==> src/rtl/dma_arbiter_rr.sv <==
// Burst-level stream arbiter for the DMA AHB master: priority levels with round-robin
// tie-break, age promotion against starvation, and the grant held until the master's done pulse.
module dma_arbiter_rr #(
  parameter int numb_ch   = 8,
  parameter int pl_width  = 2,
  parameter int fifo_size = 5,
  parameter int age_max   = 7,
  localparam int sel_w    = (numb_ch > 1) ? $clog2(numb_ch) : 1
) (
  input  logic                            i_clk,
  input  logic                            i_nreset,
  input  logic [numb_ch-1:0]              i_en_stream,
  input  logic [numb_ch*pl_width-1:0]     i_pl,
  input  logic [2*numb_ch-1:0]            i_size,
  input  logic [2*numb_ch-1:0]            i_burst,
  input  logic [18*numb_ch-1:0]           i_ndt,
  input  logic [(fifo_size+1)*numb_ch-1:0] i_left_bytes,
  input  logic [numb_ch-1:0]              i_requests,
  input  logic [numb_ch-1:0]              i_relevance_req,
  input  logic                            i_master_ready,
  input  logic                            i_xfer_done,
  output logic [sel_w-1:0]                o_stream_sel,
  output logic                            o_master_en,
  output logic                            o_urgent,
  output logic [1:0]                      o_state
);

  localparam int lb_w  = fifo_size + 1;
  localparam int eff_w = pl_width + 1;
  localparam int age_w = 4;

  // Handshake: a grant is offered only while i_master_ready is high in SWAP; once
  // o_master_en is high the grant is owned by the master until its one-cycle i_xfer_done.
  typedef enum logic [1:0] {
    ST_IDLE = 2'd0,
    ST_SWAP = 2'd1,
    ST_WORK = 2'd2
  } state_t;

  state_t                   r_state;
  state_t                   w_next;
  logic [sel_w-1:0]         r_sel;
  logic [sel_w-1:0]         r_rr;
  logic                     r_urgent;
  logic [numb_ch-1:0]       w_elig;
  logic [numb_ch*eff_w-1:0] w_eff;
  logic [sel_w-1:0]         w_win;
  logic                     w_win_urg;
  logic                     w_any_elig;
  logic                     w_decide;
  int                       w_key;
  int                       w_dist;
  int                       w_best_key;

  for (genvar g = 0; g < numb_ch; g++) begin : g_ch
    logic [1:0]       w_size;
    logic [1:0]       w_burst;
    logic [2:0]       w_sshift;
    logic [2:0]       w_bshift;
    logic [6:0]       w_need;
    logic [19:0]      w_ndt_bytes;
    logic [lb_w-1:0]  w_left;
    logic             w_room;
    logic             w_urg;
    logic [age_w-1:0] r_age;

    assign w_size      = i_size[2*g +: 2];
    assign w_burst     = i_burst[2*g +: 2];
    assign w_sshift    = w_size[1] ? 3'd2 : (w_size[0] ? 3'd1 : 3'd0);
    // Beats 1/4/8/16 are 2^0/2^2/2^3/2^4, so the burst size is a single shift.
    assign w_bshift    = (w_burst == 2'd0) ? 3'd0 : ({1'b0, w_burst} + 3'd1);
    assign w_need      = 7'd1 << (w_sshift + w_bshift);
    assign w_ndt_bytes = {2'b00, i_ndt[18*g +: 18]} << w_sshift;
    assign w_left      = i_left_bytes[lb_w*g +: lb_w];
    assign w_room      = (32'(w_left) >= 32'(w_need)) ||
                         ((w_left != '0) && (32'(w_ndt_bytes) <= 32'(w_left)));
    assign w_elig[g]   = i_en_stream[g] && (i_requests[g] || !i_relevance_req[g]) && w_room;
    assign w_urg       = (r_age == age_w'(age_max));
    assign w_eff[g*eff_w +: eff_w] = {w_urg, i_pl[g*pl_width +: pl_width]};

    always_ff @(posedge i_clk or negedge i_nreset) begin
      if (!i_nreset) begin
        r_age <= '0;
      end else if (!i_en_stream[g]) begin
        r_age <= '0;
      end else if (w_decide) begin
        if (w_win == sel_w'(g)) begin
          r_age <= '0;
        end else if (w_elig[g] && (r_age != age_w'(age_max))) begin
          r_age <= r_age + age_w'(1);
        end
      end
    end
  end

  assign w_any_elig = |w_elig;

  // Key = effective priority above the inverted search distance from the rr pointer,
  // so the largest key is the highest priority and, among equals, the next in rr order.
  always_comb begin
    w_best_key = -1;
    w_win      = '0;
    w_win_urg  = 1'b0;
    w_key      = 0;
    w_dist     = 0;
    for (int ch = 0; ch < numb_ch; ch++) begin
      if (ch > int'(r_rr)) w_dist = ch - int'(r_rr) - 1;
      else                 w_dist = ch + numb_ch - int'(r_rr) - 1;
      w_key = int'(w_eff[ch*eff_w +: eff_w]) * 32 + (31 - w_dist);
      if (w_elig[ch] && (w_key > w_best_key)) begin
        w_best_key = w_key;
        w_win      = sel_w'(ch);
        w_win_urg  = w_eff[ch*eff_w + eff_w - 1];
      end
    end
  end

  always_comb begin
    w_next   = r_state;
    w_decide = 1'b0;
    case (r_state)
      ST_IDLE: if (|i_en_stream) w_next = ST_SWAP;
      ST_SWAP: begin
        if (!(|i_en_stream)) begin
          w_next = ST_IDLE;
        end else if (w_any_elig && i_master_ready) begin
          w_next   = ST_WORK;
          w_decide = 1'b1;
        end
      end
      ST_WORK: if (i_xfer_done) w_next = ST_SWAP;
      default: w_next = ST_IDLE;
    endcase
  end

  always_ff @(posedge i_clk or negedge i_nreset) begin
    if (!i_nreset) begin
      r_state  <= ST_IDLE;
      r_sel    <= '0;
      r_rr     <= sel_w'(numb_ch - 1);
      r_urgent <= 1'b0;
    end else begin
      r_state <= w_next;
      if (w_decide) begin
        r_sel    <= w_win;
        r_rr     <= w_win;
        r_urgent <= w_win_urg;
      end
    end
  end

  assign o_stream_sel = r_sel;
  assign o_master_en  = (r_state == ST_WORK);
  assign o_urgent     = r_urgent;
  assign o_state      = r_state;

endmodule

==> config.mk <==
export PLATFORM = ihp-sg13g2
export DESIGN_NAME = dma_arbiter_rr
export DESIGN_NICKNAME = d
export VERILOG_FILES = /design/src/rtl/dma_arbiter_rr.sv
export SDC_FILE = /design/constraint.sdc
export NUM_CORES = 1
export LEC_CHECK = 0
export BUFFER_PORTS_ARGS = -buffer_cell sg13g2_buf_2
export CORE_ASPECT_RATIO = 1.4
export CORE_MARGIN = 18
export CORE_UTILIZATION = 48
export DETAILED_ROUTE_END_ITERATION = 6
export GPL_ROUTABILITY_DRIVEN = 0
export GPL_TIMING_DRIVEN = 0
export PLACE_DENSITY = 0.73
export SYNTH_ARGS = -nofsm -noshare
export SYNTH_HDL_FRONTEND = slang
export SYNTH_SLANG_ARGS = --single-unit
==> constraint.sdc <==
create_clock -name i_clk -period 5.65 [get_ports i_clk]
set_input_delay 0.8475 -clock i_clk [delete_from_list [all_inputs] [get_ports i_clk]]
set_output_delay 0.8475 -clock i_clk [all_outputs]
set_load 0.01 [all_outputs]
Word-level counts from Yosys, hierarchy flattened
Index checks and enable logic that the tools add are counted.
{"block": "word_totals", "regBits": 41, "output_inout_bits": 7, "word_cells": 360}
{"block": "op_classes", "addsub": 70, "magnitude_cmp": 31, "eq_ne": 44, "shift": 16, "muxes": 93, "reduce_logical": 94}
{"op": "32-bit 2-to-1 mux", "n": 14}
{"op": "9-bit by 32-bit adder with 32-bit output", "n": 7}
{"op": "32-bit greater-than comparator", "n": 7}
{"op": "6-bit by 32-bit subtractor with 32-bit output (first input constant)", "n": 7}
{"op": "20-bit by 6-bit <= comparator with 1-bit output", "n": 8}
{"op": "18-bit by 2-bit << shifter with 20-bit output", "n": 8}
{"op": "4-bit 2-to-1 mux", "n": 32}
{"op": "6-bit by 7-bit greater-or-equal comparator with 1-bit output", "n": 8}
{"op": "1-bit by 3-bit << shifter with 7-bit output (first input constant)", "n": 8}
{"op": "6-bit nonzero test", "n": 8}
{"op": "5-bit by 2-bit subtractor with 6-bit output (second input constant)", "n": 8}
{"op": "3-bit 2-to-1 mux", "n": 14}
{"op": "1-bit logical AND", "n": 41}
{"op": "4-bit by 3-bit subtractor with 5-bit output (first input constant)", "n": 8}
{"op": "4-bit by 2-bit subtractor with 5-bit output (second input constant)", "n": 7}
{"op": "4-bit by 1-bit adder with 4-bit output (second input constant)", "n": 8}
{"op": "4-bit by 3-bit == test with 1-bit output (second input constant)", "n": 8}
{"op": "4-bit by 3-bit != test with 1-bit output (second input constant)", "n": 8}
{"op": "2-bit by 1-bit adder with 3-bit output (second input constant)", "n": 8}
{"op": "2-bit by 3-bit adder with 3-bit output", "n": 8}
{"op": "2-bit 2-to-1 mux", "n": 12}
{"op": "3-bit by 1-bit != test with 1-bit output (second input constant)", "n": 8}
{"op": "1-bit 2-to-1 mux", "n": 20}
{"op": "2-bit logical NOT", "n": 9}
{"op": "24 further kinds", "n": 74}

Depth between registers and ports, before layout
Gate-level depths: netlist of run 1.
{"block": "logic_depth", "ltp_word": 34, "ltp_mapped": 36}

Worst setup path after synthesis of run 1
Ideal clock, no wire load.
{"block": "synth_timing", "kind": "input port to flip-flop", "startpoint": "in i_size[0]", "endpoint": "reg g_ch[3].r_age[0]", "setup_time_ps": 126, "arrival_time_ps": 4758, "setup_slack_ps": 765, "stages": 33, "n_path_buf": 9, "cell_sequence": "buf_8 > mux2_1 > o21ai_1 > nor2_1 > a221oi_1 > a22oi_1 > buf_4 > a21o_1 > buf_4 > a221oi_1 > xnor2_1 > nand4_1 > buf_4 > a21oi_2 > mux2_1 > o21ai_1 > a221oi_1 > o21ai_1 > a21o_1 > buf_8 > nand3_1 > and4_1 > buf_2 > nor2_2 > mux2_1 > a221oi_1 > buf_4 > and2_1 > buf_8 > a221oi_1 > buf_8 > nor3_2 > nor3_2"}
{"block": "synth_between", "elab_chain_cells": 34, "elab_cells_between_ends": 51, "cone_classes": "1 x add/sub; 9 x order compare; 3 x eq/ne; 2 x shift; 22 x mux; 14 x reduce/logical"}
{"element": "start: declaration", "line_no": "14", "rtl": "input logic [2*numb_ch-1:0] i_size,"}
{"element": "1-bit 2-to-1 mux *", "line_no": "69", "rtl": "assign w_sshift = w_size[1] ? 3'd2 : (w_size[0] ? 3'd1 : 3'd0);"}
{"element": "2-bit 2-to-1 mux *", "line_no": "69"}
{"element": "2-bit by 3-bit adder with 3-bit output / 18-bit by 2-bit << shifter with 20-bit output (equally long branches)", "line_no": "72, 73"}
{"element": "1-bit by 3-bit << shifter with 7-bit output / 20-bit by 6-bit <= comparator with 1-bit output (equally long branches)", "line_no": "72, 76"}
{"element": "6-bit by 7-bit greater-or-equal comparator with 1-bit output / 1-bit logical AND (equally long branches)", "line_no": "75, 76"}
{"element": "1-bit logical OR *", "line_no": "75", "rtl": "assign w_room = (32'(w_left) >= 32'(w_need)) ||"}
{"element": "1-bit logical AND *", "line_no": "77", "rtl": "assign w_elig[g] = i_en_stream[g] && (i_requests[g] || !i_relevance_req[g]) && w_room;"}
{"element": "1-bit logical AND", "line_no": "110", "rtl": "if (w_elig[ch] && (w_key > w_best_key)) begin"}
{"element": "(+18 left out)"}
{"element": "32-bit 2-to-1 mux", "line_no": "110"}
{"element": "32-bit greater-than comparator", "line_no": "110"}
{"element": "1-bit logical AND", "line_no": "110"}
{"element": "3-bit 2-to-1 mux", "line_no": "110"}
{"element": "3-bit by 2-bit == test with 1-bit output", "line_no": "87", "rtl": "if (w_win == sel_w'(g)) begin"}
{"element": "4-bit 2-to-1 mux", "line_no": "87"}
{"element": "4-bit 2-to-1 mux", "line_no": "86", "rtl": "end else if (w_decide) begin"}
{"element": "4-bit 2-to-1 mux", "line_no": "84", "rtl": "end else if (!i_en_stream[g]) begin"}
{"element": "end signal: assignment", "line_no": "90", "rtl": "r_age <= r_age + age_w'(1);"}
{"element": "end: declaration", "line_no": "65", "rtl": "logic [age_w-1:0] r_age;"}
Every way passes the cells marked *; elsewhere a longest branch is shown, timed or not. The select of a mux whose other input is x is not followed.
A chain may end at the register's enable or synchronous reset.

Worst setup path in the final report of run 1
{"block": "layout_timing", "startpoint": "in i_size[2]", "endpoint": "reg r_urgent (netlist: o_urgent)"}
{"block": "layout_between", "elab_chain_cells": 27, "elab_cells_between_ends": 41, "cone_classes": "1 x add/sub; 8 x order compare; 2 x shift; 18 x mux; 12 x reduce/logical"}
{"element": "1-bit 2-to-1 mux *", "line_no": "69"}
{"element": "2-bit 2-to-1 mux *", "line_no": "69"}
{"element": "2-bit by 3-bit adder with 3-bit output / 18-bit by 2-bit << shifter with 20-bit output (equally long branches)", "line_no": "72, 73"}
{"element": "1-bit by 3-bit << shifter with 7-bit output / 20-bit by 6-bit <= comparator with 1-bit output (equally long branches)", "line_no": "72, 76"}
{"element": "6-bit by 7-bit greater-or-equal comparator with 1-bit output / 1-bit logical AND (equally long branches)", "line_no": "75, 76"}
{"element": "1-bit logical OR *", "line_no": "75"}
{"element": "1-bit logical AND *", "line_no": "77"}
{"element": "1-bit logical AND", "line_no": "110"}
{"element": "(+11 left out)"}
{"element": "1-bit logical AND", "line_no": "110"}
{"element": "32-bit 2-to-1 mux", "line_no": "110"}
{"element": "32-bit greater-than comparator", "line_no": "110"}
{"element": "1-bit logical AND", "line_no": "110"}
{"element": "32-bit 2-to-1 mux", "line_no": "110"}
{"element": "32-bit greater-than comparator", "line_no": "110"}
{"element": "1-bit logical AND", "line_no": "110"}
{"element": "1-bit 2-to-1 mux", "line_no": "110"}
{"element": "end signal: assignment", "line_no": "147", "rtl": "r_urgent <= w_win_urg;"}
{"element": "end: declaration", "line_no": "44", "rtl": "logic r_urgent;"}
Every way passes the cells marked *; elsewhere a longest branch is shown, timed or not.

==> impl_metrics.csv, run 1 <==
group,metric,value,unit
status,violations,"negative setup slack",
worst_setup_path,slowest_delay,0.24,ns
floorplan,rows,53,
routing,drtIter0Drc,776,
yosys,synthTopCellsByCount,"146 x o21ai_1, 127 x a21oi_1, 116 x nand2_1",
floorplan,die_w,181.6,um
finish,num_antenna_cells,0,
worst_setup_path,critical_path.most_common_cell,"buf_1",
power,intPower,0.9841,mW
timing,min_period,5.746,ns
yosys,yosysWarnings,1,
clocking,cts-root-buf,"buf_8",
yosys,avgSynthCellArea,10.98,um^2
yosys,synthDistinctLibCells,38,
yosys,yosysTopAreaCell,"dfrbpq_1",
yosys,ys.flop_type,"dfrbpq_1",
finish,drive_above_1_share,22.29,%
timing,fin_ws,-0.09618,ns
timing,rsz0062_at_grt,"true",
routing,drt-vias-per-instance,6.489,
floorplan,die_h,239.8,um
yosys,yosys-top-cells-area,"dfrbpq_1 14%, o21ai_1 9.3%, a21oi_1 8.1%",
floorplan,num_tap_cells,0,
worst_setup_path,cp-end-kind,"register",
clocking,clk_pin_slew,0.03,ns
status,status,"finished, violations left",
clocking,hold_buffers,0,
yosys,ys_seq_area_share,14.10,%
grt,grt_first_pass_wirelength,64490,um
worst_setup_path,crit_path_top_delay_cell,"a221oi_1",
grt,antenna_found_initial,0,
power,ir_drop,0.002082,V
clocking,cts_buffers,9,
yosys,synth_area,14240,um^2
finish,area_growth,23.64,%
placement,hpwl,34880,um
worst_setup_path,cp_max_fo,8,
power,fin_total_pwr,1.618,mW
floorplan,die_area,43550,um^2
worst_setup_path,cp-start-kind,"primary input",
timing,max_slew.worst_pin.slew,0.4390,ns
finish,num-nets-final,1914,
routing,num_vias,10714,
routing,ant_nets,0,
yosys,synth_seq_cells,41,
worst_setup_path,cp.required,5.68,ns
worst_setup_path,crit_type,"in2reg",
yosys,synth_top_area_share,14.10,%
worst_setup_path,cp.arrival,5.78,ns
clocking,numClockSinks,41,
clocking,cts_tree,"built",
finish,final_area,17610,um^2
power,powerDensity,91.90,nW/um^2
placement,placed_cells,1588,
timing,drv_fanout,0,
placement,place_area,16790,um^2
clocking,insertion_delay,0.17,ns
finish,fin_cells,1651,
power,combPwrFrac,58.5,%
clocking,clock_path_buffers,2,
timing,slew_viol_final,0,
power,switching_share,39.14,%
min_path,hold_class,"reg2reg",
yosys,syn-num-nets,1565,
placement,port_buffers,241,
routing,drt_pass1_iterations,5,
yosys,yosysMostFrequentCell,"o21ai_1",
yosys,netlist_instances,1297,
power,clockPowerShare,12.5,%
job,cap_violations,0,
power,p_sw,0.6335,mW
timing,timing.fmax,174.0,MHz
routing,wl_per_cell,25.26,um
timing,min_period_over_period,101.7,%
floorplan,start_util,49.04,%
timing,tns,-0.6737,ns
timing,final_hold_viol_count,0,
timing,fin_skew,0.004804,ns
grt,first_global_vias,10177,
floorplan,core,29040,um^2
grt,overflow,0,
routing,drc_errors,0,
finish,num-fill-cells,1771,
placement,place_ws,-1.024,ns
grt,grt_max_degree,9,
routing,wirelength,41710,um
floorplan,io_pins,275,
timing,max_slew_margin,82.49,%
power,leakagePower,788.6,nW
power,p_seq_share,29.0,%
grt,grt_usage,12.33,%
timing,setup_viol,15,
clocking,h-tree-depth,3,
## critical path, delay by kind of cell
family / cells / cell delay (ns)
buf+inv: 24 / 1.77
simple gates: 10 / 1.08
compound gates: 14 / 2.04
## worst paths after layout
check / depth (start not counted) / slack (ns) / start / end
max: 48 / -0.1 / i_size[2] / o_urgent
min: 2 / 0.28 / g_ch[0].r_age[3] / g_ch[0].r_age[3]
max reg2reg: 43 / 0.45 / r_rr[1] / o_urgent
min reg2reg: 2 / 0.28 / g_ch[0].r_age[3] / g_ch[0].r_age[3]
max in group asynchronous: 5 / 3.83 / i_nreset / g_ch[1].r_age[2]
min in group asynchronous: 2 / 1.03 / i_nreset / r_rr[2]
## registers in the layout (all words and copies together) (netlist names)
| register | count |
|---|---|
| o_stream_sel | 3 |
| o_state | 2 |
| o_urgent | 1 |
| g_ch.r_age | 32 |
| r_rr | 3 |
## what timing repair did
item,4_1_cts,5_1_grt
cloned,0,0
setup endpoints to repair,39,39
setup buffers,36,21
pin swaps,19,43
gates resized for setup,18,29
## power by group through the flow
stage	Combinational (mW)	Sequential (mW)	Clock, mW
5_1_grt	1.03	0.474	0.218
3_5_place_dp	0.828	0.474	0
3_3_place_gp	0.792	0.473	0
6_report	0.947	0.470	0.202
4_1_cts	0.890	0.470	0.204
2_1_floorplan	0.553	0.473	0
## per-stage QoR
step | hold WS [ns] | util, %
detailed placement | 0.2701 | 57.82
floorplan | 0.2509 | -
CTS | 0.2801 | 59.87
global route | 0.2916 | 60.64
global placement | 0.2653 | 56.57
finish | 0.2821 | 60.64
## cells in the final DEF, fill, tap and decap left out
cell / n
nor2_2: 6
mux2_2: 1
a22oi_1: 35
and3_2: 2
nand3b_1: 14
a21o_2: 3
nand2_1: 114
nand4_1: 33
nor3_1: 39
or2_1: 28
a21oi_1: 124
and4_1: 10
a221oi_1: 50
buf_8: 26
nand3_1: 59
dfrbpq_1: 41
nor3_2: 9
nor2b_1: 39
mux2_1: 25
buf_2: 267
nor2_1: 84
nand2b_1: 65
and2_1: 28
a21o_1: 37
and3_1: 20
or3_2: 1
or4_1: 9
inv_4: 1
buf_4: 29
nor4_1: 35
a21oi_2: 13
xnor2_1: 10
inv_1: 93
buf_1: 136
o21ai_1: 146
xor2_1: 5
nand2_2: 5
or3_1: 4
nor4_2: 5
## cell type report
type                    instances  area, um^2  area share, %
flip-flops and latches         41        2009          11.41
plain buffers                 110        1187          6.738
clock inverters                 7       38.10         0.2164
clock buffers                   9       212.3          1.205
multi-input cells            1058       10640          60.43
inverters                      87       479.0          2.720
repair buffers                339        3045          17.29
## cell families after synthesis
group | after synthesis | synth area share, %
multiplexers | 26 | 3.312
flip-flops | 41 | 14.10
buffers and inverters | 198 | 11.71
AND/OR/NAND/NOR | 609 | 39.58
XOR/XNOR | 15 | 1.529
AO/OA/AOI/OAI | 408 | 29.76
## metal layers
| metal | wire, um | up-vias | global-route usage [%] |
|---|---|---|---|
| Metal1 | - | 5364 | - |
| Metal2 | 20810 | 4808 | 32.02 |
| Metal3 | 17040 | 536 | 17.97 |
| Metal4 | 3841 | 6 | 1.107 |
| Metal5 | 10 | - | 0 |
(Power assumes the default switching activity.)
==> inputs of run 2 (changes only) <==
--- a/config.mk
+++ b/config.mk
@@ -5,6 +5,7 @@
 export SDC_FILE = /design/constraint.sdc
 export NUM_CORES = 1
 export LEC_CHECK = 0
+export ABC_AREA = 1
 export BUFFER_PORTS_ARGS = -buffer_cell sg13g2_buf_2
 export CORE_ASPECT_RATIO = 1.4
 export CORE_MARGIN = 18
@@ -12,7 +13,7 @@
 export DETAILED_ROUTE_END_ITERATION = 6
 export GPL_ROUTABILITY_DRIVEN = 0
 export GPL_TIMING_DRIVEN = 0
-export PLACE_DENSITY = 0.73
+export PLACE_DENSITY = 0.76
 export SYNTH_ARGS = -nofsm -noshare
 export SYNTH_HDL_FRONTEND = slang
 export SYNTH_SLANG_ARGS = --single-unit
==> run 2 against run 1 <==
  * The run still ends with negative setup slack unresolved
  * Area after synthesis down 19%
  * First-iteration DRC count is 26% lower
  * Critical path depth is 35 higher
  * Synthesized cell count down 12%
  * Via count fell by 15%
  * Sequential power grew 22%
==> impl_metrics.csv, run 2 <==
group,metric,value,unit
finish,drive_above_1_share,30.69,%
min_path,hold_path_depth,1,
routing,num_vias,9115,
floorplan,start_util,48.70,%
floorplan,die_area,36650,um^2
yosys,yosysWarnings,1,
worst_setup_path,crit_type,"in2reg",
finish,num_antenna_cells,0,
clocking,numClockSinks,41,
routing,ant_nets,0,
grt,grt_usage,12.16,%
finish,largest_register_ffs,32,
yosys,avgSynthCellArea,10.12,um^2
placement,placed_cells,1427,
finish,fin_cells,1551,
clocking,cts-root-buf,"buf_8",
finish,mostFrequentLayoutCell,"buf_2",
worst_setup_path,slowest_delay,0.16,ns
yosys,ys.flop_type,"dfrbpq_1",
routing,drt_pass1_iterations,5,
job,cap_violations,0,
clocking,insertion_delay,0.18,ns
timing,max_slew.worst_pin.slew,0.3106,ns
floorplan,num_tap_cells,0,
worst_setup_path,critical_path.most_common_cell,"nand2_2",
yosys,synth_area,11540,um^2
yosys,ys_seq_area_share,17.41,%
status,violations,"negative setup slack",
worst_setup_path,crit_path_top_delay_cell,"buf_4",
clocking,clock_path_buffers,2,
timing,whs,0.2806,ns
power,powerDensity,113.7,nW/um^2
routing,wirelength,34210,um
timing,drv_fanout,0,
timing,max_slew_margin,87.61,%
yosys,syn-num-nets,1408,
timing,slew_viol_final,0,
grt,grt_max_degree,9,
timing,setup_viol,39,
yosys,yosysTopAreaCell,"dfrbpq_1",
routing,drt-vias-per-instance,5.877,
timing,min_period,6.665,ns
floorplan,rows,48,
clocking,h-tree-depth,3,
grt,first_global_vias,8331,
yosys,yosysMostFrequentCell,"nand2_1",
finish,multi_input_area,8573,um^2
clocking,cts_tree,"built",
worst_setup_path,cp-end-kind,"register",
clocking,cts_buffers,9,
worst_setup_path,cp-start-kind,"primary input",
routing,wl_metal4,2760,um
finish,post-route-util,66.60,%
timing,min_period_over_period,118.0,%
routing,drc_errors,0,
routing,wl_metal3,13160,um
worst_setup_path,cp.arrival,6.71,ns
grt,antenna_found_initial,0,
status,status,"finished, violations left",
min_path,hold_class,"reg2reg",
routing,drtIter0Drc,572,
floorplan,core,23690,um^2
floorplan,die_h,219.4,um
finish,num-fill-cells,1356,
yosys,synthDistinctLibCells,35,
yosys,synthTopCellsByCount,"226 x nand2_1, 157 x inv_1, 120 x o21ai_1",
power,ir_drop,0.003806,V
routing,routed.top_layer,"Metal4",
timing,final_hold_viol_count,0,
grt,overflow,0,
placement,port_buffers,265,
worst_setup_path,cp_max_fo,8,
floorplan,io_pins,275,
floorplan,die_w,167.0,um
worst_setup_path,r2r_cells,72,
finish,final_cell_mix,"284 x buf_2, 178 x nand2_1, 154 x inv_1",
routing,metal2_length,18280,um
yosys,synth_top_area_share,17.41,%
yosys,synth_seq_cells,41,
timing,rsz0062_at_grt,"true",
timing,fin_ws,-1.015,ns
finish,regArea,2009,um^2
timing,fin_skew,0.005712,ns
finish,area_growth,36.76,%
power,leakagePower,577.5,nW
yosys,yosys-top-cells-area,"dfrbpq_1 17%, nand2_1 14%, o21ai_1 9.4%",
yosys,netlist_instances,1140,
finish,num-nets-final,1814,
grt,grt_first_pass_wirelength,52650,um
timing,timing.fmax,150.0,MHz
placement,hpwl,27340,um
worst_setup_path,cp.required,5.70,ns
finish,top_register,"g_ch.r_age",
clocking,clk_pin_slew,0.03,ns
routing,wl_per_cell,22.06,um
==> run 2: changes by cell type in the layout (fill, tap and decap cells not counted), sizes merged, moves of 32 or more <==
cell	before	now
nand2	119	278
inv	94	168
a21oi	137	86
nand2b	65	33
nor2	90	122
nor3	48	16
==> run 2: power by group <==
part | internal, mW | switching (mW)
Clock | 0.121 | 0.0860
Sequential | 0.529 | 0.0437
Combinational | 0.434 | 0.579
Total | 1.08 | 0.709
==> run 2: cells by family (layout without fill, tap and decap cells) <==
family                 after synthesis  in the layout  synth area share (%)
AND/OR/NAND/NOR                    622            622                 45.84
buffers and inverters              190            601                 10.96
flip-flops                          41             41                 17.41
AO/OA/AOI/OAI                      266            266                 23.11
multiplexers                         1              1                0.1573
XOR/XNOR                            20             20                 2.517
==> run 2: critical path, delay by kind of cell <==
| kind | cells | cell delay (ns) |
|---|---|---|
| buffers and inverters | 21 | 1.76 |
| AND/OR/NAND/NOR | 49 | 2.92 |
| AO/OA/AOI/OAI | 13 | 1.19 |
==> run 2: stage by stage <==
stage                     power [mW]  instance area [um^2]  setup WS [ns]  setup TNS [ns]
final                          1.794                 15780         -1.015          -35.85
after global routing           1.915                 15780         -1.387          -50.21
after CTS                      1.719                 15700        -0.6985          -24.13
after detailed placement       1.377                 14170         -2.113          -78.18
after global placement         1.354                 14010        -0.9395          -32.20
after floorplan                1.141                 11600      -0.004468        -0.01284
==> run 2: repair_timing <==
action / 4_1_cts / 5_1_grt
hold buffers: 0 / 0
pin swaps: 62 / 59
endpoints found under the setup margin: 39 / 39
setup buffers: 117 / 14
gates resized for setup: 73 / 50
==> run 2: worst paths after layout <==
check                                  from               end  slack, ns
max                               i_size[1]  g_ch[5].r_age[3]      -1.01
min                        g_ch[3].r_age[3]  g_ch[3].r_age[3]       0.28
max reg2reg                g_ch[0].r_age[0]  g_ch[5].r_age[3]      -0.04
min reg2reg                g_ch[3].r_age[3]  g_ch[3].r_age[3]       0.28
max in group asynchronous          i_nreset  g_ch[2].r_age[0]       4.22
min in group asynchronous          i_nreset           r_rr[1]       1.10
==> run 2: layer usage <==
layer   vias to the layer above  global-route usage (%)
Metal1                     4653                       -
Metal2                     4012                   33.74
Metal3                      450                   16.22
Metal4                        0                   1.050
Metal5                        -                       0
==> run 2: layout make-up <==
cell class / count / area share [%]
flip-flops and latches: 41 / 12.73
repair buffers: 396 / 23.11
clock buffers: 9 / 1.346
inverters: 161 / 5.739
plain buffers: 28 / 2.496
multi-input cells: 909 / 54.34
clock inverters: 7 / 0.2415
==> inputs of run 3 (changes only) <==
--- a/config.mk
+++ b/config.mk
@@ -7,7 +7,7 @@
 export LEC_CHECK = 0
 export ABC_AREA = 1
 export BUFFER_PORTS_ARGS = -buffer_cell sg13g2_buf_2
-export CORE_ASPECT_RATIO = 1.4
+export CORE_ASPECT_RATIO = 1.25
 export CORE_MARGIN = 18
 export CORE_UTILIZATION = 48
 export DETAILED_ROUTE_END_ITERATION = 6
==> run 3 against run 2 <==
  * The run still ends with negative setup slack unresolved
  * Final cell count decreased by 0.32%
  * Combinational power is essentially flat
  * Count of clock-buffer cells in the layout is the same
  * Core utilization rose by 0.76 points
  * Final area increased by 0.39%
  * Sequential cell count did not move
  * Die area decreased by 0.24%
  * Critical path type unchanged
==> impl_metrics.csv, run 3 (synthesized netlist as in run 2, its figures left out) <==
group,metric,value,unit
power,ir_drop,0.009835,V
floorplan,io_pins,275,
worst_setup_path,crit_type,"in2reg",
grt,grt_max_degree,9,
routing,wl_metal3,13260,um
timing,timing.fmax,152.1,MHz
finish,area_growth,37.29,%
floorplan,start_util,49.06,%
routing,metal2_length,17590,um
routing,wirelength,33180,um
timing,min_period_over_period,116.4,%
placement,port_buffers,265,
status,status,"finished, violations left",
floorplan,rows,45,
finish,drive_above_1_share,31.44,%
routing,num_vias,8890,
worst_setup_path,cp.arrival,6.63,ns
timing,rsz0062_at_grt,"true",
routing,drtIter0Drc,652,
power,powerDensity,112.5,nW/um^2
timing,max_slew.worst_pin.slew,0.3224,ns
finish,final_cell_mix,"285 x buf_2, 173 x nand2_1, 154 x inv_1",
floorplan,die_h,209.3,um
clocking,hold_buffers,0,
job,cap_violations,0,
timing,min_period,6.576,ns
timing,fin_ws,-0.9261,ns
worst_setup_path,rrSetupSlack,-0.08,ns
grt,overflow,0,
placement,hpwl,26660,um
routing,drt-vias-per-instance,5.750,
clocking,cts_buffers,9,
finish,num_antenna_cells,0,
grt,grt_first_pass_wirelength,52180,um
worst_setup_path,critical_path.most_common_cell,"nand2_2",
timing,whs,0.2787,ns
worst_setup_path,critPathBufInv,18,
timing,setup_viol,39,
power,leakagePower,575.8,nW
min_path,hold_class,"reg2reg",
status,violations,"negative setup slack",
timing,slew_viol_final,0,
grt,first_global_vias,8507,
finish,largest_register_ffs,32,
routing,drc_errors,0,
clocking,insertion_delay,0.17,ns
placement,place_area,14170,um^2
clocking,clock_path_buffers,2,
clocking,cts_tree,"built",
worst_setup_path,cp-start-kind,"primary input",
timing,final_hold_viol_count,0,
clocking,cts-root-buf,"buf_8",
timing,fin_skew,0.003487,ns
worst_setup_path,cp.required,5.70,ns
floorplan,die_w,174.7,um
floorplan,num_tap_cells,0,
worst_setup_path,crit_path_top_delay_cell,"o21ai_1",
floorplan,core,23510,um^2
clocking,numClockSinks,41,
worst_setup_path,cp_max_fo,8,
grt,antenna_found_initial,0,
finish,top_register,"g_ch.r_age",
worst_setup_path,slowest_delay,0.19,ns
timing,max_slew_margin,87.14,%
clocking,clk_pin_slew,0.03,ns
finish,post-route-util,67.35,%
routing,drt_pass1_iterations,4,
timing,drv_fanout,0,
finish,final_area,15840,um^2
floorplan,die_area,36560,um^2
routing,routed.top_layer,"Metal5",
grt,grt_usage,11.88,%
worst_setup_path,cpLargestDelayFamily,"simple AND/OR/NAND/NOR gates",
worst_setup_path,cp-end-kind,"register",
finish,mostFrequentLayoutCell,"buf_2",
routing,wl_per_cell,21.46,um
finish,num-nets-final,1809,
clocking,h-tree-depth,3,
routing,ant_nets,0,
routing,wl_metal4,2297,um
[run 3: changes by cell type in the layout (fill, tap and decap cells not counted), moves of 2 or more]
| cell | previous run | this run |
|---|---|---|
| a21oi_1 | 66 | 68 |
| a21oi_2 | 20 | 18 |
| buf_1 | 120 | 111 |
| buf_8 | 15 | 17 |
| nand2_1 | 178 | 173 |
| nand2_2 | 100 | 105 |
| nor2_1 | 96 | 94 |
| nor2_2 | 26 | 28 |
[run 3: repair_timing]
item / 4_1_cts / 5_1_grt
pin swaps: 75 / 63
setup endpoints to repair: 39 / 39
gates resized for setup: 89 / 45
setup buffers: 104 / 14
[run 3: worst paths after layout]
kind                       depth (start not counted)                to              from
max                                               81  g_ch[4].r_age[3]         i_size[1]
min in group asynchronous                          2           r_rr[0]          i_nreset
min                                                1  g_ch[3].r_age[3]  g_ch[3].r_age[3]
max reg2reg                                       70  g_ch[4].r_age[3]           r_rr[0]
min reg2reg                                        1  g_ch[3].r_age[3]  g_ch[3].r_age[3]
max in group asynchronous                          4  g_ch[2].r_age[3]          i_nreset
[run 3: area by class of cell]
| class | instances | area (um^2) |
|---|---|---|
| inverters | 161 | 909.0 |
| clock buffers | 9 | 212.3 |
| fillers | 1303 | 7677 |
| multi-input cells | 909 | 8595 |
| plain buffers | 28 | 393.7 |
| clock inverters | 7 | 38.10 |
| repair buffers | 391 | 3681 |
| flip-flops and latches | 41 | 2009 |
[run 3: routing by layer]
metal	track usage (%)	vias up
Metal1	-	4644
Metal2	31.71	3894
Metal3	16.71	346
Metal4	0.9929	6
Metal5	0	-
[run 3: power breakdown]
group          switching, mW  internal, mW  total, mW
Sequential            0.0452         0.529      0.575
Combinational          0.570         0.433       1.00
Clock                 0.0827         0.121      0.204
Total                  0.698          1.08       1.78
[run 3: worst register-to-register path, delay by kind of cell, from the launching register on]
family	cells	stage delay [ns]
AND/OR/NAND/NOR	43	2.87
buffers and inverters	16	1.51
AO/OA/AOI/OAI	11	1.07
flip-flops	1	0.17
[run 3: stage by stage]
stage | power (mW) | cells | TNS [ns] | setup slack, ns
floorplan | 1.141 | 1140 | -0.01284 | -0.004468
global placement | 1.352 | 1405 | -28.96 | -0.8453
detailed placement | 1.378 | 1428 | -77.76 | -2.096
CTS | 1.710 | 1541 | -20.87 | -0.6046
global route | 1.910 | 1546 | -48.80 | -1.350
finish | 1.782 | 1546 | -32.98 | -0.9261
